File: config.mk
export PLATFORM = asap7
export DESIGN_NAME = digit_sprite_blitter
export DESIGN_NICKNAME = d
export VERILOG_FILES = /design/src/rtl/digit_sprite_blitter.sv
export SDC_FILE = /design/constraint.sdc
export NUM_CORES = 1
export LEC_CHECK = 0
export CAP_MARGIN = 5
export CORE_AREA = 2 2 13.8 18.7
export CORNER = TC
export DETAILED_ROUTE_END_ITERATION = 8
export DIE_AREA = 0 0 15.8 20.7
export DONT_BUFFER_PORTS = 1
export PLACE_DENSITY_LB_ADDON = 0.08
export SYNTH_ARGS = -nofsm -noshare
export SYNTH_HDL_FRONTEND = slang
export SYNTH_SLANG_ARGS = --single-unit
export TNS_END_PERCENT = 10
File: constraint.sdc
# times in ps, capacitances in fF
create_clock -name pixel_clk -period 1850 [get_ports pixel_clk]
set_input_delay 277.5 -clock pixel_clk [delete_from_list [all_inputs] [get_ports pixel_clk]]
set_output_delay 277.5 -clock pixel_clk [all_outputs]
set_load 0.5 [all_outputs]
File: src/rtl/digit_sprite_blitter.sv
// digit_sprite_blitter: draws one glyph from a glyph ROM as a sprite at (x, y),
// with optional 2x pixel replication and frame-based blinking.
// Fixed 4-cycle latency from hcount/vcount sample to pixel; one sample per cycle.
//
// Ports:
//   pixel_clk, reset     clock, asynchronous active-high reset
//   x, hcount            sprite left edge, current scan column (11 bit)
//   y, vcount            sprite top edge, current scan row (10 bit)
//   digit                glyph select, latched at frame start
//   scale                0 = 1x, 1 = 2x replication (takes effect immediately)
//   blink_en             enable blinking
//   rom_addr / rom_data  glyph ROM address (registered) / colour index (1 cycle later)
//   pal_addr / pal_data  palette address (registered) / {R,G,B} (1 cycle later)
//   pixel, pixel_on      registered {R,G,B} and opaque flag; 0 when not drawn
module digit_sprite_blitter #(
  parameter int unsigned WIDTH           = 36,
  parameter int unsigned HEIGHT          = 96,
  parameter int unsigned NUM_GLYPHS      = 10,
  parameter int unsigned ADDR_W          = 16,
  parameter int unsigned TRANSPARENT_IDX = 0,
  parameter int unsigned BLINK_FRAMES    = 30
) (
  input  logic              pixel_clk,
  input  logic              reset,
  input  logic [10:0]       x,
  input  logic [10:0]       hcount,
  input  logic [9:0]        y,
  input  logic [9:0]        vcount,
  input  logic [3:0]        digit,
  input  logic              scale,
  input  logic              blink_en,
  output logic [ADDR_W-1:0] rom_addr,
  input  logic [7:0]        rom_data,
  output logic [7:0]        pal_addr,
  input  logic [23:0]       pal_data,
  output logic [23:0]       pixel,
  output logic              pixel_on
);

  localparam int unsigned GLYPH_PIX = WIDTH * HEIGHT;
  localparam int unsigned BLINK_W   = (BLINK_FRAMES > 1) ? $clog2(BLINK_FRAMES) : 1;

  // Frame-latched state
  logic [3:0]         digit_lat;
  logic [BLINK_W-1:0] blink_cnt;
  logic               blink_phase;

  // Pipeline flags
  logic draw_s1;
  logic draw_s2;
  logic opaque_s2;
  logic opaque_s3;

  // Combinational geometry
  logic              frame_start_c;
  logic [11:0]       h_ext_c, x_ext_c, w_span_c, dx_c;
  logic [10:0]       v_ext_c, y_ext_c, h_span_c, dy_c;
  logic              in_box_c;
  logic [10:0]       col_c;
  logic [9:0]        row_c;
  logic              visible_c;
  logic              glyph_ok_c;
  logic [ADDR_W-1:0] addr_c;

  // Box test and glyph address; one extra bit so edges past the screen do not wrap
  always_comb begin
    frame_start_c = (hcount == 11'd0) && (vcount == 10'd0);
    h_ext_c       = {1'b0, hcount};
    x_ext_c       = {1'b0, x};
    w_span_c      = 12'(WIDTH) << scale;
    v_ext_c       = {1'b0, vcount};
    y_ext_c       = {1'b0, y};
    h_span_c      = 11'(HEIGHT) << scale;
    dx_c          = h_ext_c - x_ext_c;
    dy_c          = v_ext_c - y_ext_c;
    in_box_c      = (h_ext_c >= x_ext_c) && (h_ext_c < x_ext_c + w_span_c) &&
                    (v_ext_c >= y_ext_c) && (v_ext_c < y_ext_c + h_span_c);
    col_c         = 11'(dx_c >> scale);
    row_c         = 10'(dy_c >> scale);
    visible_c     = !blink_en || !blink_phase;
    glyph_ok_c    = 32'(digit_lat) < NUM_GLYPHS;
    addr_c        = '0;
    if (in_box_c) begin
      addr_c = ADDR_W'(32'(digit_lat) * GLYPH_PIX + 32'(row_c) * WIDTH + 32'(col_c));
    end
  end

  // Digit latch and blink counter, both advanced only at frame start
  always_ff @(posedge pixel_clk or posedge reset) begin
    if (reset) begin
      digit_lat   <= 4'd0;
      blink_cnt   <= '0;
      blink_phase <= 1'b0;
    end else if (frame_start_c) begin
      digit_lat <= digit;
      if (blink_cnt == BLINK_W'(BLINK_FRAMES - 1)) begin
        blink_cnt   <= '0;
        blink_phase <= ~blink_phase;
      end else begin
        blink_cnt <= blink_cnt + BLINK_W'(1);
      end
    end
  end

  // Three registered stages; flags carry across the ROM/palette read cycles
  always_ff @(posedge pixel_clk or posedge reset) begin
    if (reset) begin
      rom_addr  <= '0;
      draw_s1   <= 1'b0;
      draw_s2   <= 1'b0;
      pal_addr  <= 8'd0;
      opaque_s2 <= 1'b0;
      opaque_s3 <= 1'b0;
      pixel     <= 24'd0;
      pixel_on  <= 1'b0;
    end else begin
      rom_addr  <= addr_c;
      draw_s1   <= in_box_c && glyph_ok_c && visible_c;
      draw_s2   <= draw_s1;
      pal_addr  <= rom_data;
      opaque_s2 <= draw_s2 && (rom_data != 8'(TRANSPARENT_IDX));
      opaque_s3 <= opaque_s2;
      pixel     <= opaque_s3 ? pal_data : 24'd0;
      pixel_on  <= opaque_s3;
    end
  end

endmodule

* Word-level counts from Yosys, hierarchy flattened
Index checks and enable logic that the tools add are counted.
Operators by class: add/subtract/negate cells 7, $mul 2, $lt $le $gt $ge 5, equal/unequal tests 1, shift-type cells 4, muxes and demuxes 3, bitwise operators 1, reduce and logical (&&, ||, !) cells 14
Operator list (number):
- 24-bit two-way mux | 1
- 16-bit by 11-bit adder with 16-bit output | 1
- 16-bit adder | 1
- 16-bit two-way mux | 1
- 10-bit by 4-bit multiplier with 14-bit output, second input constant | 1
- 11-bit by 12-bit adder with 12-bit output | 1
- 11-bit by 12-bit less-than comparator with 1-bit output | 1
- 6-bit by 1-bit << shifter with 12-bit output, first input constant | 1
- 12-bit by 1-bit >> shifter with 11-bit output | 1
- 11-bit by 11-bit subtractor with 12-bit output | 1
- 10-bit by 11-bit adder with 11-bit output | 1
- 11-bit greater-or-equal comparator | 1
- 11-bit zero test | 1
- 10-bit by 11-bit less-than comparator with 1-bit output | 1
- 7-bit by 1-bit << shifter with 11-bit output, first input constant | 1
- 11-bit by 1-bit >> shifter with 10-bit output | 1
- 10-bit by 10-bit subtractor with 11-bit output | 1
- 10-bit greater-or-equal comparator | 1
- 10-bit zero test | 1
- 4-bit by 5-bit multiplier with 9-bit output, second input constant | 1
- 8-bit nonzero test | 1
- 1-bit logical AND | 7
- 5-bit by 1-bit adder with 5-bit output, second input constant | 1
- 5-bit equality test, second input constant | 1
- 6 further kinds | 7
Storage, ports and cells: bits in registers 63, input port bits 82, output and inout port bits 49, word-level logic and storage cells 48

* Logic depth before layout (Yosys ltp)
Gate-level depths: netlist (run 1).
word-level depth 8, depth in mapped cells 25, mapped depth without buffers 25

* Worst setup path before layout (run 1)
No wires, ideal clock.
path type input port to flip-flop, start in vcount[0], end reg rom_addr[14], library setup time 8.3 ps, data arrival time 1056.4 ps, required time 1841.7 ps, setup slack 785.3 ps, cell stages on the path 25, buffers on the path 0, cell sequence INVx1 > AND2x2 > FAx1 > INVx1 > MAJx2 > AOI211x1 > OA221x2 > AOI221x1 > OR2x2 > NAND2x1 > FAx1 > INVx1 > AO32x1 > OR4x1 > AND2x2 > XNOR2x2 > FAx1 > INVx1 > NOR2x1 > AO31x2 > OR5x1 > AO32x1 > AND4x1 > OA21x2 > OA21x2
Between the ends: longest elaborated chain between the ends 6, elaborated cells on any way between the ends 10, classes of those cells add/sub: 3; mul: 1; order compare: 2; shift: 1; mux: 1; reduce/logical: 2
RTL lines:
- from (decl) | line 28 | input logic [9:0] vcount,
- 10-bit by 10-bit subtractor with 11-bit output | line 75 | dy_c = v_ext_c - y_ext_c;
- 11-bit by 1-bit >> shifter with 10-bit output | line 79 | row_c = 10'(dy_c >> scale);
- 10-bit by 4-bit multiplier with 14-bit output | line 84 | addr_c = ADDR_W'(32'(digit_lat) * GLYPH_PIX + 32'(row_c) * WIDTH + 32'(col_c));
- 16-bit adder | line 84
- 16-bit by 11-bit adder with 16-bit output | line 84
- 16-bit two-way mux (*) | line 83 | if (in_box_c) begin
- via addr_c[14] | line 63 | logic [ADDR_W-1:0] addr_c;
- to (signal assigned) | line 117 | rom_addr <= addr_c;
- to (decl) | line 32 | output logic [ADDR_W-1:0] rom_addr,
Mark *: on every way through the listed nets, which the timed path passes. The rest lies on a longest branch. A chain may end at the register's enable or synchronous reset.

* Worst setup path after layout (run 1)
Ends and elaborated chain as after synthesis.

==> results of run 1 <==
placed cells by master, fill, tap and decap left out, drive strengths merged, types with 8 or more instances in the layout:
master     instances
AND2              71
AND3              13
AND4               8
AO21              47
AO221              8
AOI21              8
BUF               13
DFFASRHQN         63
FA                12
INV              116
MAJ               32
NAND2             44
NOR2              22
OA21              38
OA211             19
OAI21             12
OR2               18
OR3               27
OR5                8
TIEHI             63
XNOR2             60
XOR2              21
sequential cells by signal, summed over array words and instances (netlist names):
name / flops
draw_s1: 1
blink_cnt: 5
opaque_s2: 1
digit_lat: 4
pixel_on: 1
opaque_s3: 1
blink_phase: 1
rom_addr: 16
draw_s2: 1
pal_addr: 8
pixel: 24
stage by stage:
stage	setup WS [ps]	util (%)	area, sq um
after floorplan	785	-	97.9
after global routing	748	52.9	102
final	783	52.9	102
after CTS	786	52.9	102
after detailed placement	724	51.6	99.5
after global placement	740	51.6	99.5
routing by layer:
layer	vias to the layer above	wire [microns]	track usage [%]
M5	0	102	2.76
M4	73	201	2.79
M2	3552	619	13.4
M3	324	1070	16.5
M1	2523	-	-
M6	0	0	0
M7	-	0	0
power breakdown:
group | leakage, nW | switching [mW] | internal (mW) | total [mW]
Sequential | 9.79 | 0.000421 | 0.0278 | 0.0282
Combinational | 57.1 | 0.0597 | 0.0695 | 0.129
Clock | 3.56 | 0.0169 | 0.0236 | 0.0405
Total | 70.4 | 0.0770 | 0.121 | 0.198
worst max-delay path, stage by stage:
cell and delay [ps]:
INVx1 17, AND2x2 27, FAx1 25, INVx1 24
MAJx2 34, AOI211x1 46, OA221x2 60, AOI221x1 43
OR2x2 38, NAND2x1 15, FAx1 34, INVx1 18
AO32x1 33, OR4x1 42, AND2x2 23, XNOR2x2 28
FAx1 95, INVx1 28, NOR2x1 18, AO31x2 27
OR5x1 44, AO32x1 39, AND4x1 29, OA21x2 28
OA21x2 23
logic make-up (layout without fill, tap and decap cells):
group                      count (synthesis)  after routing
other                                      1             63
xor gates and xnor gates                  81             81
AOI/OAI and AO/OA                        184            184
buffers and inverters                    138            129
and+or+nand+nor                          230            230
DFF                                       63             63
adders and majority gates                 44             44
final cells by class:
cell class / count / share of cell area, %
clock inverters: 5 / 0.486
multi-input cells: 539 / 63.0
inverters: 111 / 4.80
clock buffers: 11 / 1.97
well taps: 122 / 3.49
flip-flops and latches: 63 / 23.4
repair buffers: 2 / 0.172
tie cells: 63 / 2.70
final timing paths:
kind / startpoint / endpoint / slack (ps) / depth (start not counted)
setup reg to reg: digit_lat[1] / rom_addr[14] / 1267 / 13
hold / removal: opaque_s2 / opaque_s3 / 45 / 1
min in group asynchronous: reset / pixel[16] / 243 / 2
hold reg to reg: opaque_s2 / opaque_s3 / 45 / 1
max in group asynchronous: reset / digit_lat[0] / 1555 / 2
setup / recovery: vcount[0] / rom_addr[14] / 783 / 25
==> metrics.cfg, run 1 <==
[status]
outcome=complete, no violations

[floorplanning]
dieHeight_microns=20.7
die_area_sq_um=327
start_util_pct=49.3
std_cell_rows=61
die_width_microns=15.8
ios=131
coreArea_sq_um=193

[global_route]
track_usage_pct=7.32
overflow=0
grt_max_degree=64
grt_pass1_vias=6294
grt_pass1_wl_microns=3160

[final_layout]
fillers=1069
seq_area_sq_um=23.9
multi_input_area_sq_um=64.2
n_antenna_cell=0
area_growth_pct=7.15
finalNetCount=883
drive_above_1_share_pct=37.8
final_cells=916

[synth]
synthAdderAreaFrac_pct=6.98
yosysMostFrequentCell=INVx1
synth-simple-area-share_pct=22.9
synth_xor_area_share_pct=13.7
syn_inst=741
synthTopCellsByArea=DFFASRHQNx1 25%, XNOR2x2 9.3%, AND2x2 6.5%
synth_compound_area_share_pct=23.9
synth.distinct_cells=46
netlist.area_leader.share_pct=25.1
synth_comb_area_leader=compound AO/OA/AOI/OAI gates
synth_top_flop_cell=DFFASRHQNx1
synth_commonest_cells=109 x INVx1, 71 x AND2x2, 63 x DFFASRHQNx1
synth_top_area_cell=DFFASRHQNx1
syn_area_sq_um=95.2
synth_seq_cells=63
synth_area_per_cell_sq_um=0.128
synthArstFlopShare_pct=100
yosys_warnings=1
seq_area_frac_synth_pct=25.1

[detailed_routing]
drc=0
drt-pass1-iter-count=4
vias=6472
drt_iter0_markers=147
wl_microns=1990
drt-wirelength-per-cell_microns=2.17
ant_nets=0
viasPerCell=7.07

[sta]
relSlewSlack_pct=41.3
tns_ps=0
rsz0062_at_grt=no
max_freq_mhz=937
setup-violations-final=0
worst_slew_pin_slew_ps=188
finalHoldViolations=0
period_needed_ps=1067
fin_skew_ps=3.37
holdWs_ps=45.1
period_share_pct=57.7
final_max_slew_viol_count=0

[placed_design]
port_buffers=0
placed_cells=900
dp_hpwl_microns=1720
routabilityCongestion=0.567

[clock_tree]
ctsHoldBuffers=0
clockBufferDepth=2
clkSlewWorstSetupHoldPaths_ps=13
cts_tree=built
cts-htree-levels=3
ctsResizeCount=0
cts-buffers-inserted=9
clock_sinks=63
postCtsSetupBuffers=0
cts_root_buf=BUFx4
insertion_delay_ps=63

[worst_setup_path]
worstPathArrival_ps=1120
crit_type=in -> reg
crit_path_end_kind=flip-flop
cp-start-kind=primary input
required_ps=1903
worstPathMaxFanout=8

[power_and_ir_drop]
p_total_uw=198
p_per_area_nw_per_um2=1940
ir_drop_v=0.000684
leakage_nw=70.4

[worst_hold_path]
min_path_type=reg -> reg

[job]
maxCapViolations=0

(Power assumes the default switching activity.)
==> run 2, diff against run 1 <==
Clock period 1850 ps to 880 ps, I/O delays scaled along.
==> run 2 against run 1 <==
Effect of this change:
- sequential power is 110% higher
- non-clock buffer count is 21 higher
- count of clock-buffer cells in the layout is 1 higher
- sequential share of layout area is 0.48 points lower
- via count is 2.6% higher
- clock skew is 0.46 ps higher
- die area stayed put
- combinational power is 120% higher
- clock power is 110% higher
- total power is 120% higher
- sequential cell count stayed put
- first-iteration DRC count is 9.5% lower
- largest power group unchanged
- highest routed layer unchanged
==> metrics.cfg, run 2 (same netlist as run 1, synthesis figures left out) <==
[status]
outcome=complete, no violations

[power_and_ir_drop]
p_per_area_nw_per_um2=4100  ; +110%
leakage_nw=73.5  ; +4.3%
ir_drop_v=0.00139  ; +100%
intPower_uw=265  ; +120%
power_switching_uw=162  ; +110%
p_clk_share_pct=20.0  ; -0.5 points
seqPwrFrac_pct=13.9  ; -0.3 points
p_comb_share_pct=66.1  ; +0.8 points
switching_share_pct=37.9  ; -0.93 points

[clock_tree]
clockBufferDepth=2  ; unchanged
ctsResizeCount=0  ; unchanged
clock_sinks=63  ; unchanged
ctsHoldBuffers=0  ; unchanged
cts-buffers-inserted=9  ; unchanged
insertion_delay_ps=64  ; about the same
postCtsSetupBuffers=0  ; unchanged
cts_root_buf=BUFx4
cts-htree-levels=3  ; unchanged
cts_tree=built
clkSlewWorstSetupHoldPaths_ps=13  ; about the same

[placed_design]
placed_cells=921  ; +2.3%
routabilityCongestion=0.587  ; +3.6%
dp_hpwl_microns=1740  ; +1.3%
port_buffers=0  ; unchanged

[worst_setup_path]
crit_type=in -> reg
crit_path_end_kind=flip-flop
slowest_delay_ps=99  ; +4 ps
slowest_stage=FAx1
required_ps=921  ; -982 ps
cp-start-kind=primary input
cp_top_family=simple AND/OR/NAND/NOR gates
cp.buffers_inverters=4  ; unchanged
worstPathMaxFanout=8  ; unchanged
worstPathArrival_ps=872  ; -249 ps

[final_layout]
fillers=1025  ; -4.1%
multi_input_area_sq_um=64.3  ; +0.11%
area_growth_pct=9.40
top_register=pixel
largest_reg_flops=24  ; unchanged
drive_above_1_share_pct=39.8  ; +2.0 points
final_cells=937  ; +2.3%
mostFrequentLayoutCells=106 x INVx1, 70 x AND2x2, 63 x DFFASRHQNx1, 63 x TIEHIx1, 55 x XNOR2x2
seq_area_sq_um=23.9  ; unchanged
n_antenna_cell=0  ; unchanged
reg_top3=pixel: 24 flops, rom_addr: 16 flops, pal_addr: 8 flops
final_common_cell=INVx1
finalNetCount=904  ; +2.4%

[global_route]
grt_max_degree=64  ; unchanged
overflow=0  ; unchanged
grt_pass1_vias=6282  ; -0.19%
track_usage_pct=7.38  ; +0.065 points
grt_pass1_wl_microns=3180  ; +0.86%

[detailed_routing]
drt-pass1-iter-count=3  ; -1
ant_nets=0  ; unchanged
vias=6641  ; +2.6%
viasPerCell=7.09  ; +0.31%
top_layer_used=M5
wl_m4_microns=205  ; +2.0%
drt_iter0_markers=133  ; -9.5%
wl_m2_microns=669  ; +8.1%
drt-wirelength-per-cell_microns=2.15  ; -0.96%
wl_microns=2020  ; +1.3%
drc=0  ; unchanged
wl_m3_microns=1050  ; -1.5%

[sta]
fin_skew_ps=3.83  ; +0.458 ps
period_share_pct=94.4
final_max_slew_viol_count=0  ; unchanged
period_needed_ps=831
holdWs_ps=44.6  ; -0.515 ps
max_freq_mhz=1200
finalHoldViolations=0  ; unchanged
setup-violations-final=0  ; unchanged
relSlewSlack_pct=19.4  ; -22 points
worst_slew_pin_slew_ps=258  ; +70.2 ps
tns_ps=0  ; unchanged
rsz0062_at_grt=no

[floorplanning]
std_cell_rows=61  ; unchanged
coreArea_sq_um=193  ; unchanged
ios=131  ; unchanged
die_width_microns=15.8  ; unchanged
die_area_sq_um=327  ; unchanged
start_util_pct=49.3  ; unchanged
dieHeight_microns=20.7  ; unchanged

[job]
maxCapViolations=0  ; unchanged

[worst_hold_path]
min_path_type=reg -> reg

==> run 2: per-stage QoR <==
step	utilization [%]	instance area, sq um	power (mW)	worst slack, ps
floorplan	-	98.2	0.319	-6.19
global placement	52.7	102	0.341	-0.930
detailed placement	52.7	102	0.344	-13.6
CTS	54.0	104	0.430	50.3
global route	54.0	104	0.444	19.7
finish	54.0	104	0.427	49.2
==> run 2: power groups by stage <==
stage	combinational (mW)	clock [mW]	sequential [mW]
finish	0.282	0.0855	0.0593
global route	0.295	0.0892	0.0595
CTS	0.284	0.0867	0.0594
detailed placement	0.283	0	0.0605
global placement	0.280	0	0.0605
floorplan	0.259	0	0.0604
==> run 2: metal layers <==
| metal | global-route usage [%] | vias up |
|---|---|---|
| M7 | 0 | - |
| M6 | 0 | 0 |
| M5 | 2.60 | 0 |
| M4 | 2.71 | 60 |
| M3 | 16.2 | 329 |
| M2 | 14.3 | 3687 |
| M1 | - | 2565 |
==> run 2: worst paths after layout <==
check	startpoint	endpoint	slack, ps	cells past startpoint
min in group asynchronous	reset	pixel[14]	114	1
worst max-delay path	vcount[0]	rom_addr[13]	49	25
worst min-delay path	opaque_s2	opaque_s3	45	1
worst min register to register	opaque_s2	opaque_s3	45	1
worst max register to register	digit_lat[1]	rom_addr[13]	295	13
max in group asynchronous	reset	pixel[18]	717	1
==> run 2: area by class of cell <==
cell class,instances,share of cell area (%)
Sequential cell,63,22.9
Clock inverter,4,0.322
Inverter,111,4.86
Clock buffer,12,2.10
Tap cell,122,3.42
Multi-Input combinational cell,539,61.7
Tie cell,63,2.65
Timing Repair Buffer,23,1.99
==> run 2: worst reg2reg max path, delay by kind of cell, from the launching register on <==
kind / cells / stage delay (ps)
AOI/OAI and AO/OA: 3 / 89
DFF: 1 / 107
xor gates and xnor gates: 1 / 37
adders and majority gates: 1 / 99
buffers and inverters: 2 / 78
and+or+nand+nor: 6 / 156
==> run 3, diff against run 2 <==
Settings changed: CORE_AREA 2 2 13.8 18.7 to 2 2 20 13, DIE_AREA 0 0 15.8 20.7 to 0 0 22 15, SKIP_LAST_GASP set to 1.
==> run 3 against run 2 <==
Effect of this change:
- clock skew rose by 1.4 ps
- final area fell by 1.6%
- count of clock-buffer cells in the layout rose by 1
- setup slack got worse by 8.1 ps
- non-clock buffer count rose by 4
- final cell count fell by 4.1%
- fmax fell by 0.96%
- utilization fell by 1.0 points
- sequential cell count did not move
- global-route usage rose by 0.20 points
- sequential power fell by 0.7%
- hold slack got worse by 0.74 ps
- largest power group unchanged
==> metrics.cfg, run 3 (same netlist as run 1, synthesis figures left out) <==
[status]
outcome=complete, no violations

[worst_setup_path]
worstPathMaxFanout=8  ; unchanged
crit_path_end_kind=flip-flop
cp-start-kind=primary input
slowest_stage=FAx1
required_ps=925  ; +5 ps
cp.buffers_inverters=5  ; +1
crit_type=in -> reg
slowest_delay_ps=94  ; -5 ps
r2r-start=digit_lat[1]
r2r_end=rom_addr[14]
reg2regPathDepth=13  ; unchanged
cp_top_family=simple AND/OR/NAND/NOR gates
timing.reg2reg.setup_slack_ps=307  ; +12 ps
worstPathArrival_ps=884  ; +13 ps
critical_path_depth=26  ; +4.0%

[global_route]
grt_max_degree=64  ; unchanged
overflow=0  ; unchanged
grt_pass1_wl_microns=3260  ; +2.5%
grt_pass1_vias=6171  ; -1.8%
track_usage_pct=7.58  ; +0.20 points

[sta]
rsz0062_at_grt=no
holdWs_ps=43.8  ; -0.735 ps
finalHoldViolations=0  ; unchanged
final_max_slew_viol_count=0  ; unchanged
fin_ws_ps=41.1  ; -8.07 ps
period_needed_ps=839  ; +8.07 ps
period_share_pct=95.3  ; +0.92 points
relSlewSlack_pct=5.96  ; -13 points
setup-violations-final=0  ; unchanged
worst_slew_pin_slew_ps=301  ; +42.9 ps
fin_skew_ps=5.24  ; +1.41 ps
max_freq_mhz=1190  ; -0.96%

[floorplanning]
std_cell_rows=40  ; -34%
ios=131  ; unchanged
die_area_sq_um=330  ; +0.90%
die_width_microns=22  ; +39%
dieHeight_microns=15  ; -28%
coreArea_sq_um=194  ; +0.32%
start_util_pct=49.2  ; -0.16 points

[final_layout]
mostFrequentLayoutCells=106 x INVx1, 70 x AND2x2, 63 x DFFASRHQNx1, 63 x TIEHIx1, 55 x XNOR2x2
n_antenna_cell=0  ; unchanged
area_growth_pct=7.63
top_register=pixel
finalNetCount=908  ; +0.44%
final_common_cell=INVx1
largest_reg_flops=24  ; unchanged
final_cells=899  ; -4.1%
drive_above_1_share_pct=40.0  ; +0.29 points
reg_top3=pixel: 24 flops, rom_addr: 16 flops, pal_addr: 8 flops

[clock_tree]
cts-buffers-inserted=9  ; unchanged
ctsResizeCount=0  ; unchanged
postCtsSetupBuffers=0  ; unchanged
clock_sinks=63  ; unchanged
cts_tree=built
cts-htree-levels=3  ; unchanged
insertion_delay_ps=62  ; -2 ps
ctsHoldBuffers=0  ; unchanged
clockBufferDepth=2  ; unchanged
clkSlewWorstSetupHoldPaths_ps=22  ; +9 ps
cts_root_buf=BUFx4

[detailed_routing]
viasPerCell=7.53  ; +6.3%
vias=6772  ; +2.0%
drt-pass1-iter-count=4  ; +1
drc=0  ; unchanged
drt-wirelength-per-cell_microns=2.35  ; +9.5%
wl_microns=2120  ; +5.1%
drt_iter0_markers=173  ; +30%
ant_nets=0  ; unchanged

[placed_design]
dp_hpwl_microns=1830  ; +5.1%
placed_cells=883  ; -4.1%
port_buffers=0  ; unchanged
pre_cts_ws_ps=-17.0  ; -3.38 ps
routabilityCongestion=0.574  ; -2.2%

[power_and_ir_drop]
leakage_nw=72.3  ; -1.6%
ir_drop_v=0.00128  ; -8.1%
p_total_uw=409  ; -4.3%
p_per_area_nw_per_um2=3990  ; -2.7%

[worst_hold_path]
whs_path_depth=1  ; unchanged
hold_end=opaque_s3
hp-start=opaque_s2
min_path_type=reg -> reg

[job]
maxCapViolations=0  ; unchanged

[run 3: cell count changes in the layout (fill, tap and decap cells not counted), sizes merged]
cell	before	now
BUF	35	40
INV	115	114
[run 3: worst reg2reg max path, stage by stage, from the launching register on]
cell         delay [ps]
DFFASRHQNx1         109
INVx1                50
OR3x1                25
OA21x2               22
XNOR2x2              37
FAx1                 94
INVx1                25
NOR2x1               17
AO31x2               28
OR5x1                51
AO32x1               40
AND4x2               25
NOR3x1               15
OA21x2               23
[run 3: per-stage QoR]
stage                     setup TNS [ps]  utilization, %  area (sq um)
after global placement                 0            52.0           101
after CTS                              0            52.9           102
final                                  0            52.9           102
after global routing                   0            52.9           102
after detailed placement           -47.4            52.0           101
after floorplan                    -18.3               -          98.2
[run 3: cell type report]
| type | instances | area, sq um |
|---|---|---|
| tie | 63 | 2.76 |
| clock inverter | 3 | 0.292 |
| inverter | 111 | 5.06 |
| timing repair buffer | 27 | 2.36 |
| sequential | 63 | 23.9 |
| fill | 1016 | 91.2 |
| clock buffer | 13 | 1.47 |
| multi-input combinational | 539 | 64.3 |
| tap | 80 | 2.33 |
[run 3: worst max-delay path by stage]
stage / endpoint / from
after floorplan: rom_addr[15] / vcount[0]
after global placement: rom_addr[13] / vcount[0]
after detailed placement: rom_addr[13] / vcount[0]
after CTS: rom_addr[14] / vcount[0]
after global routing: rom_addr[14] / vcount[0]
final: rom_addr[14] / vcount[0]
[run 3: where the power goes]
| part | switching (mW) | internal (mW) |
|---|---|---|
| clock network | 0.0314 | 0.0319 |
| logic | 0.131 | 0.156 |
| registers | 0.00102 | 0.0578 |
| total | 0.163 | 0.245 |
[run 3: routing by layer]
metal  wire length [microns]  up-vias  track usage (%)
M6                         0        0                0
M3                       881      435             13.0
M5                        81        0             1.88
M7                         0        -                0
M4                       295       89             3.98
M2                       858     3676             18.5
M1                         -     2572                -
